<file path="config.mk">
export PLATFORM = ihp-sg13g2
export DESIGN_NAME = mine_placer
export DESIGN_NICKNAME = d
export VERILOG_FILES = /design/src/rtl/mine_placer.sv
export SDC_FILE = /design/constraint.sdc
export NUM_CORES = 1
export LEC_CHECK = 0
export BUFFER_PORTS_ARGS = -buffer_cell sg13g2_buf_2
export CELL_PAD_IN_SITES_DETAIL_PLACEMENT = 0
export CELL_PAD_IN_SITES_GLOBAL_PLACEMENT = 1
export CORE_MARGIN = 30
export CORE_UTILIZATION = 49
export CTS_CLUSTER_SIZE = 6
export DETAILED_ROUTE_END_ITERATION = 8
export GPL_TIMING_DRIVEN = 1
export PLACE_DENSITY_LB_ADDON = 0.1
export SYNTH_ARGS = -nofsm -noshare
export SYNTH_HDL_FRONTEND = slang
export SYNTH_SLANG_ARGS = --single-unit
</file>
<file path="constraint.sdc">
create_clock -name clka -period 2.09 [get_ports clka]
set_input_delay 0.209 -clock clka [delete_from_list [all_inputs] [get_ports clka]]
set_output_delay 0.209 -clock clka [all_outputs]
set_load 0.02 [all_outputs]
</file>
<file path="src/rtl/mine_placer.sv">
// Mine placement engine for a 5x5 Minesweeper board: draws cells from a free-running
// 5-bit LFSR, rejects out-of-range and duplicate cells, and answers single-cell probes.
module mine_placer #(
  parameter int unsigned CELLS = 25,
  parameter int unsigned MINES = 5,
  parameter logic [4:0]  SEED  = 5'h01
) (
  input  logic        clka,
  input  logic        restart,
  input  logic        start,
  input  logic [4:0]  probe_addr,
  output logic        place_done,
  output logic [24:0] mine_map,
  output logic [4:0]  mine_count,
  output logic        probe_mine
);

  localparam logic [4:0] SEED_EFF = (SEED == 5'd0) ? 5'h01 : SEED;

  typedef enum logic [1:0] {IDLE, CLEAR, PLACE, DONE} state_t;

  state_t      state, state_next;
  logic [4:0]  lfsr, lfsr_next;
  logic [4:0]  cand;
  logic [31:0] map_ext;
  logic        accept, last, clear_board, probe_hit;

  always_comb begin
    lfsr_next = {lfsr[3:0], lfsr[4] ^ lfsr[2]};
    cand      = lfsr - 5'd1;
    map_ext   = {7'd0, mine_map};
    accept    = (state == PLACE) && (32'(cand) < CELLS) && !map_ext[cand];
    last      = accept && ((32'(mine_count) + 32'd1) == MINES);
    probe_hit = (32'(probe_addr) < CELLS) && map_ext[probe_addr];
  end

  always_comb begin
    state_next = state;
    unique case (state)
      IDLE:    if (start) state_next = CLEAR;
      CLEAR:   state_next = PLACE;
      PLACE:   if (last) state_next = DONE;
      DONE:    if (start) state_next = CLEAR;
      default: state_next = IDLE;
    endcase
  end

  // Board is wiped on the edge that enters CLEAR so place_done drops one cycle after start.
  assign clear_board = (state_next == CLEAR) || (state == CLEAR);

  always_ff @(negedge clka) begin
    if (restart) begin
      state      <= IDLE;
      lfsr       <= SEED_EFF;
      mine_map   <= '0;
      mine_count <= '0;
      place_done <= 1'b0;
      probe_mine <= 1'b0;
    end else begin
      state      <= state_next;
      lfsr       <= lfsr_next;
      probe_mine <= probe_hit;
      if (clear_board) begin
        mine_map   <= '0;
        mine_count <= '0;
        place_done <= 1'b0;
      end else if (accept) begin
        mine_map   <= mine_map | (25'd1 << cand);
        mine_count <= mine_count + 5'd1;
        if (last) place_done <= 1'b1;
      end
    end
  end

endmodule

</file>
==> flow_metrics.env, run 1 <==
export IMPL_status="finished clean"
export IMPL_yosys_cell_types_count=30
export IMPL_intPower_mw=1.30
export IMPL_path_cells="buf_2"
export IMPL_postRouteAntennaNets=0
export IMPL_cts_buffers=9
export IMPL_layout_commonest_cell="inv_1"
export IMPL_worst_setup_path_end_kind="output pin"
export IMPL_grt_overflow_total=0
export IMPL_fp_row_count=24
export IMPL_critical_path_top_delay_family="flip-flops"
export IMPL_start_util=0.507
export IMPL_hold_path_class="flop to flop"
export IMPL_drcViolationCount=0
export IMPL_startpoint_type="flop"
export IMPL_p_comb_frac=0.086
export IMPL_viasPerCell=5.39
export IMPL_diodes=0
export IMPL_grt_pass1_wl_um=14600
export IMPL_layout_common_cells="61 x inv_1, 41 x buf_2, 39 x dfrbpq_1, 39 x tiehi, 36 x a21oi_1"
export IMPL_port_buffers=39
export IMPL_use_metal4=0.00191
export IMPL_rsz0062_at_grt="false"
export IMPL_clk_latency_ns=0.22
export IMPL_switching_share=0.219
export IMPL_first_iter_violations=129
export IMPL_drive_gt1_frac=0.142
export IMPL_cts_clk_slew_worst_paths_ns=0.03
export IMPL_slew_violations=0
export IMPL_worst_slew_pin_slew_ns=0.374
export IMPL_wl_per_cell_um=24.1
export IMPL_cp_max_fo=4
export IMPL_grt_max_degree=9
export IMPL_final_nets=403
export IMPL_required_ns=1.88
export IMPL_crit_type="flop to output pin"
export IMPL_h_tree_depth=3
export IMPL_first_pass_iters=4
export IMPL_slowest_stage="dfrbpq_1"
export IMPL_clkPwrFrac=0.294
export IMPL_seqPwrFrac=0.620
export IMPL_crit_arrival_ns=1.65
export IMPL_fp_coreArea_um2=8450
export IMPL_gp_congestion=0.501
export IMPL_die_area_um2=23600
export IMPL_path_buf_inv=1
export IMPL_cap_violations=0
export IMPL_taps=0
export IMPL_antenna_found_initial=0
export IMPL_cts_repair_resized=0
export IMPL_irDropWorstVdd_mv=2.18
export IMPL_clock_root_buffer="buf_4"
export IMPL_fanout_violations=0
export IMPL_avgSynthCellArea_um2=16.1
export IMPL_cpPeakStageDelay_ns=0.25
export IMPL_p_switching_mw=0.364
export IMPL_finClkSkew_ns=0.0125
export IMPL_placed_area_um2=4780
export IMPL_cts_max_path_buffers=2
export IMPL_track_usage=0.0551
export IMPL_use_metal2=0.142
export IMPL_hold_viol_final=0
export IMPL_die_w_um=154
export IMPL_detailed_place_hpwl_um=7530
export IMPL_design_area_um2=5130
export IMPL_netlist_area_um2=4280
export IMPL_cts_hold_buffers=0
export IMPL_slew_headroom=0.851
export IMPL_die_h_um=154
export IMPL_area_delta_synth_final_pct=19.7
export IMPL_netlist_instances=266
export IMPL_ys_ff_latch=39
export IMPL_postCtsSetupRepairBufs=0
export IMPL_setup_viol_count_final=0
export IMPL_cts_tree="done"
export IMPL_busiest_layer="Metal2"
export IMPL_synthTopCellsByArea="dfrbpq_1 45%, a21oi_1 7.6%, mux4_1 6.2%"
export IMPL_yosysTopAreaCell="dfrbpq_1"
export IMPL_ys_warn_count=1
export IMPL_synth_top_cell_area_share=0.446
export IMPL_via_count=2125
export IMPL_final_setup_tns_ns=0
export IMPL_ioPinCount=40
export IMPL_powerDensity_nw_per_um2=324
export IMPL_clock_sinks=39
export IMPL_p_leak_nw=221
export IMPL_synth_seq_area_share=0.446
export IMPL_drt_total_wl_um=9480
export IMPL_grt_pass1_vias=2140
export IMPL_grtUsagemetal3=0.0834
cell families after synthesis:
kind of cell	synth area share
AOI/OAI and AO/OA	0.112
other	0.00169
DFF	0.446
muxes	0.0919
and+or+nand+nor	0.245
buffers and inverters	0.0966
xor gates and xnor gates	0.00678
per-layer routing:
layer	up-vias	routed length (µm)
Metal5	-	0
Metal1	1171	-
Metal3	40	3900
Metal2	914	5320
Metal4	0	261
power by group through the flow:
| stage | Combinational [mW] | Sequential (mW) | Clock (mW) |
|---|---|---|---|
| floorplan | 0.140 | 1.03 | 0.0815 |
| global placement | 0.140 | 1.04 | 0.0815 |
| detailed placement | 0.140 | 1.04 | 0.0815 |
| CTS | 0.141 | 1.03 | 0.490 |
| global route | 0.157 | 1.03 | 0.550 |
| finish | 0.142 | 1.03 | 0.488 |
cell usage after synthesis:
| master | n |
|---|---|
| buf_16 | 3 |
| tiehi | 1 |
| or4_1 | 1 |
| nor4_1 | 3 |
| nor2_2 | 1 |
| a21oi_2 | 1 |
| mux2_1 | 7 |
| nand3_1 | 19 |
| a21oi_1 | 36 |
| nor3_1 | 6 |
| buf_1 | 8 |
| dfrbpq_1 | 39 |
| buf_2 | 1 |
| a22oi_1 | 3 |
| nor2_1 | 35 |
| and2_1 | 8 |
| xnor2_1 | 2 |
| nor2b_2 | 2 |
| nand4_1 | 8 |
| a221oi_1 | 3 |
| nand2_1 | 13 |
| buf_4 | 3 |
| or3_1 | 1 |
| or2_1 | 4 |
| buf_8 | 2 |
| mux4_1 | 7 |
| nand2b_1 | 11 |
| inv_1 | 22 |
| nor2b_1 | 9 |
| o21ai_1 | 7 |
state kept, by name (all words and copies together) (netlist names):
| register | flops |
|---|---|
| mine_map | 25 |
| state | 2 |
| probe_mine | 1 |
| place_done | 1 |
| mine_count | 5 |
| lfsr | 5 |
path summary, 6_finish.rpt:
check                           slack, ns  cells after the start                        end                startpoint
worst min-delay path                 0.30                      2    place_done$_SDFFE_NP0P_   place_done$_SDFFE_NP0P_
worst max-delay path                 0.23                      1                mine_map[6]  mine_map[6]$_SDFFE_NP0P_
worst max register to register       0.42                     10  mine_map[12]$_SDFFE_NP0P_        lfsr[1]$_SDFF_NP0_
worst min register to register       0.30                      2    place_done$_SDFFE_NP0P_   place_done$_SDFFE_NP0P_
final cells by class:
class / count / area, µm²
Inverter: 21 / 114
Multi-Input combinational cell: 187 / 1950
Clock inverter: 40 / 218
Fill cell: 484 / 3320
Tie cell: 39 / 283
Sequential cell: 39 / 1910
Timing Repair Buffer: 59 / 517
Clock buffer: 9 / 131
per-stage QoR:
| step | std cells | setup WS [ns] | hold WS, ns | total power [mW] | util |
|---|---|---|---|---|---|
| final | 394 | 0.229 | 0.299 | 1.66 | 0.607 |
| after CTS | 394 | 0.215 | 0.304 | 1.66 | 0.607 |
| after global routing | 394 | 0.175 | 0.324 | 1.74 | 0.607 |
| after global placement | 346 | 0.0450 | 0.281 | 1.26 | 0.566 |
| after floorplan | 304 | 0.00415 | 0.314 | 1.26 | - |
| after detailed placement | 346 | 0.0177 | 0.297 | 1.26 | 0.566 |
(Power assumes the default switching activity.)
==> run 2: changes to the inputs <==
Settings changed: CORE_UTILIZATION 49 to 45.
Clock period 2.09 ns to 1.87 ns, I/O delays scaled along.
==> flow_metrics.env, run 2 (same netlist as run 1, synthesis figures left out) <==
export IMPL_instances_no_fill=402
export IMPL_irDropWorstVdd_mv=3.63
export IMPL_worst_slew_pin_slew_ns=0.389
export IMPL_detailed_place_hpwl_um=7550
export IMPL_dp_slack_ns=-0.0328
export IMPL_min_from="place_done$_SDFFE_NP0P_"
export IMPL_cp_max_fo=4
export IMPL_crit_type="flop to output pin"
export IMPL_grt_pass1_wl_um=14500
export IMPL_die_area_um2=24800
export IMPL_final_nets=411
export IMPL_cts_tree="done"
export IMPL_ioPinCount=40
export IMPL_gp_congestion=0.506
export IMPL_finClkSkew_ns=0.00882
export IMPL_r2r_slack_ns=0.22
export IMPL_fp_row_count=25
export IMPL_port_buffers=39
export IMPL_grtUsagemetal3=0.0809
export IMPL_setup_viol_count_final=0
export IMPL_drt_total_wl_um=9620
export IMPL_grt_overflow_total=0
export IMPL_p_leak_nw=259
export IMPL_hold_viol_final=0
export IMPL_drcViolationCount=0
export IMPL_slew_headroom=0.845
export IMPL_busiest_layer="Metal2"
export IMPL_clk_latency_ns=0.23
export IMPL_layout_common_cells="61 x inv_1, 43 x buf_2, 39 x dfrbpq_1, 39 x tiehi, 36 x a21oi_1"
export IMPL_hold_path_class="flop to flop"
export IMPL_critical_path_top_delay_family="flip-flops"
export IMPL_die_h_um=158
export IMPL_h_tree_depth=3
export IMPL_path_cells="buf_2"
export IMPL_taps=0
export IMPL_viasPerCell=5.50
export IMPL_cts_max_path_buffers=2
export IMPL_hold_path_endpoint="place_done$_SDFFE_NP0P_"
export IMPL_hold_path_depth=2
export IMPL_dp_cells=354
export IMPL_wl_per_cell_um=23.9
export IMPL_drive_gt1_frac=0.147
export IMPL_track_usage=0.0540
export IMPL_slowest_stage="dfrbpq_1"
export IMPL_status="finished clean"
export IMPL_startpoint_type="flop"
export IMPL_area_delta_synth_final_pct=21.3
export IMPL_postCtsSetupRepairBufs=0
export IMPL_grt_max_degree=9
export IMPL_clock_sinks=39
export IMPL_grt_pass1_vias=2202
export IMPL_clock_root_buffer="buf_4"
export IMPL_diodes=0
export IMPL_die_w_um=158
export IMPL_rr_worst_depth=8
export IMPL_cts_clk_slew_worst_paths_ns=0.03
export IMPL_cts_buffers=9
export IMPL_path_buf_inv=1
export IMPL_fp_coreArea_um2=9160
export IMPL_start_util=0.468
export IMPL_first_pass_iters=4
export IMPL_cap_violations=0
export IMPL_cts_hold_buffers=0
export IMPL_reg2reg_from="lfsr[1]$_SDFF_NP0_"
export IMPL_cpPeakStageDelay_ns=0.24
export IMPL_powerDensity_nw_per_um2=359
export IMPL_antenna_found_initial=0
export IMPL_fanout_violations=0
export IMPL_postRouteAntennaNets=0
export IMPL_layout_commonest_cell="inv_1"
export IMPL_rsz0062_at_grt="false"
export IMPL_use_metal2=0.141
export IMPL_largest_reg_flops=25
export IMPL_setup_slack_ns=0.143
export IMPL_slew_violations=0
export IMPL_cts_repair_resized=0
export IMPL_required_ns=1.68
export IMPL_worst_r2r_endpoint="mine_map[5]$_SDFFE_NP0P_"
export IMPL_top_regs="mine_map x25, lfsr x5, mine_count x5"
export IMPL_first_iter_violations=123
export IMPL_worst_setup_path_end_kind="output pin"
export IMPL_use_metal4=0.00111
export IMPL_top_register="mine_map"
export IMPL_crit_arrival_ns=1.54
export IMPL_via_count=2209
-- run 2: cell count changes in the layout (fill, tap and decap cells not counted) --
cell,change
buf_2,+2
buf_1,+5
buf_4,+1
-- run 2: worst max path at each step --
stage,depth (start not counted),start,to
after CTS,1,mine_count[2]$_SDFFE_NP0P_,mine_count[2]
after global routing,1,mine_count[2]$_SDFFE_NP0P_,mine_count[2]
after floorplan,5,restart,mine_map[21]$_SDFFE_NP0P_
after global placement,5,probe_addr[0],probe_mine$_SDFF_NP0_
after detailed placement,5,probe_addr[0],probe_mine$_SDFF_NP0_
final,1,mine_map[10]$_SDFFE_NP0P_,mine_map[10]
-- run 2: cell type report --
cell class / count / area, µm²
fill: 559 / 3970
inverter: 21 / 114
tie: 39 / 283
timing repair buffer: 67 / 586
clock buffer: 9 / 131
clock inverter: 40 / 218
multi-input combinational: 187 / 1950
sequential: 39 / 1910
-- run 2: layer usage --
metal	vias up	routed length (µm)	part of all wire
Metal5	-	0	0
Metal4	0	249	0.026
Metal3	39	4010	0.42
Metal2	992	5360	0.56
Metal1	1178	-	-
-- run 2: power by group --
part / total [mW] / internal, mW / switching (mW)
combinational: 0.166 / 0.0661 / 0.100
clock: 0.548 / 0.243 / 0.305
sequential: 1.15 / 1.14 / 0.00781
total: 1.86 / 1.45 / 0.413
-- run 2: stage by stage --
step / setup TNS [ns] / power [mW] / utilization / hold WS (ns) / area, µm²
after floorplan: 0 / 1.40 / - / 0.314 / 4570
final: 0 / 1.86 / 0.567 / 0.285 / 5190
after CTS: 0 / 1.87 / 0.567 / 0.287 / 5190
after detailed placement: -0.0386 / 1.41 / 0.530 / 0.279 / 4850
after global placement: -0.0149 / 1.41 / 0.530 / 0.280 / 4850
after global routing: 0 / 1.96 / 0.567 / 0.317 / 5190
==> run 3: changes to the inputs <==
Settings changed: CAP_MARGIN set to 5, PLACE_DENSITY_LB_ADDON 0.1 to 0.3, TNS_END_PERCENT set to 10.
==> flow_metrics.env, run 3 (same netlist as run 1, synthesis figures left out) <==
export IMPL_status="finished clean"
export IMPL_cpPeakStageDelay_ns=0.24
export IMPL_clock_root_buffer="buf_4"
export IMPL_layout_commonest_cell="inv_1"
export IMPL_clock_sinks=39
export IMPL_critical_path_top_delay_family="flip-flops"
export IMPL_path_cells="buf_2"
export IMPL_hold_viol_final=0
export IMPL_first_iter_violations=138
export IMPL_path_buf_inv=1
export IMPL_postCtsSetupRepairBufs=0
export IMPL_die_area_um2=24800
export IMPL_cp_max_fo=4
export IMPL_finClkSkew_ns=0.0127
export IMPL_crit_arrival_ns=1.54
export IMPL_wl_metal3_um=4050
export IMPL_setup_viol_count_final=0
export IMPL_area_delta_synth_final_pct=20.6
export IMPL_drt_total_wl_um=9510
export IMPL_ioPinCount=40
export IMPL_irDropWorstVdd_mv=2.55
export IMPL_multiInputGateArea_um2=1950
export IMPL_slowest_stage="dfrbpq_1"
export IMPL_cap_violations=0
export IMPL_slew_headroom=0.855
export IMPL_worst_slew_pin_slew_ns=0.363
export IMPL_grt_pass1_vias=2165
export IMPL_startpoint_type="flop"
export IMPL_taps=0
export IMPL_powerDensity_nw_per_um2=360
export IMPL_clk_latency_ns=0.23
export IMPL_largest_reg_flops=25
export IMPL_first_pass_iters=4
export IMPL_viasPerCell=5.53
export IMPL_busiest_layer="Metal2"
export IMPL_port_buffers=39
export IMPL_cts_tree="done"
export IMPL_slew_violations=0
export IMPL_top_register="mine_map"
export IMPL_placed_area_um2=4820
export IMPL_cts_repair_resized=0
export IMPL_rsz0062_at_grt="false"
export IMPL_final_nets=408
export IMPL_worst_setup_path_end_kind="output pin"
export IMPL_wl_per_cell_um=23.8
export IMPL_detailed_place_hpwl_um=7320
export IMPL_required_ns=1.68
export IMPL_grt_pass1_wl_um=14300
export IMPL_via_count=2206
export IMPL_fillers=561
export IMPL_fanout_violations=0
export IMPL_die_h_um=158
export IMPL_hold_path_class="flop to flop"
export IMPL_dp_cells=351
export IMPL_h_tree_depth=3
export IMPL_grt_max_degree=9
export IMPL_dp_slack_ns=-0.0281
export IMPL_p_leak_nw=260
export IMPL_design_area_um2=5170
export IMPL_regArea_um2=1910
export IMPL_cts_hold_buffers=0
export IMPL_track_usage=0.0524
export IMPL_top_regs="mine_map x25, lfsr x5, mine_count x5"
export IMPL_fp_coreArea_um2=9160
export IMPL_cts_max_path_buffers=2
export IMPL_cts_buffers=9
export IMPL_grtUsagemetal3=0.0796
export IMPL_wl_metal4_um=261
export IMPL_fp_row_count=25
export IMPL_postRouteAntennaNets=0
export IMPL_instances_no_fill=399
export IMPL_drcViolationCount=0
export IMPL_start_util=0.468
export IMPL_use_metal2=0.135
export IMPL_gp_congestion=0.512
export IMPL_use_metal4=0.00130
export IMPL_antenna_found_initial=0
export IMPL_diodes=0
export IMPL_crit_type="flop to output pin"
export IMPL_grt_overflow_total=0
export IMPL_drive_gt1_frac=0.145
export IMPL_drt_metal2_wl_um=5190
export IMPL_die_w_um=158
export IMPL_layout_common_cells="61 x inv_1, 43 x buf_2, 39 x dfrbpq_1, 39 x tiehi, 36 x a21oi_1"
export IMPL_setup_slack_ns=0.145
export IMPL_cts_clk_slew_worst_paths_ns=0.03
[run 3: worst register-to-register path: stages (launching register included)]
cell and delay, ns:
dfrbpq_1 0.27, buf_1 0.18, nor2_1 0.06, mux2_1 0.12, a221oi_1 0.16, a22oi_1 0.11
or4_1 0.20, buf_1 0.16, buf_1 0.15, a21oi_1 0.09, nor2_1 0.04
[run 3: area by class of cell]
cell class,instances,area share
Multi-Input combinational cell,187,0.378
Sequential cell,39,0.370
Timing Repair Buffer,64,0.108
Tie cell,39,0.0548
Clock inverter,40,0.0421
Clock buffer,9,0.0253
Inverter,21,0.0221
[run 3: per-stage QoR]
stage               hold slack (ns)  total power, mW  utilization  setup TNS [ns]
floorplan                     0.314             1.40            -        -0.00135
global placement              0.280             1.41        0.526        -0.00962
detailed placement            0.286             1.41        0.526         -0.0314
CTS                           0.294             1.87        0.564               0
global route                  0.321             1.95        0.564               0
finish                        0.285             1.86        0.564               0
[run 3: report_power, final]
part	internal [mW]	switching, mW
clock network	0.243	0.304
logic	0.0645	0.0968
registers	1.14	0.0106
[run 3: layer usage]
| layer | share of wire | vias to the layer above |
|---|---|---|
| Metal1 | - | 1181 |
| Metal2 | 0.55 | 977 |
| Metal3 | 0.43 | 46 |
| Metal4 | 0.027 | 2 |
| Metal5 | 0.00095 | - |
[run 3: worst paths after layout]
path / from / endpoint / slack (ns) / depth (start not counted)
hold reg to reg: place_done$_SDFFE_NP0P_ / place_done$_SDFFE_NP0P_ / 0.29 / 2
hold / removal: place_done$_SDFFE_NP0P_ / place_done$_SDFFE_NP0P_ / 0.29 / 2
setup reg to reg: lfsr[1]$_SDFF_NP0_ / mine_map[17]$_SDFFE_NP0P_ / 0.22 / 10
setup / recovery: mine_map[15]$_SDFFE_NP0P_ / mine_map[15] / 0.15 / 1
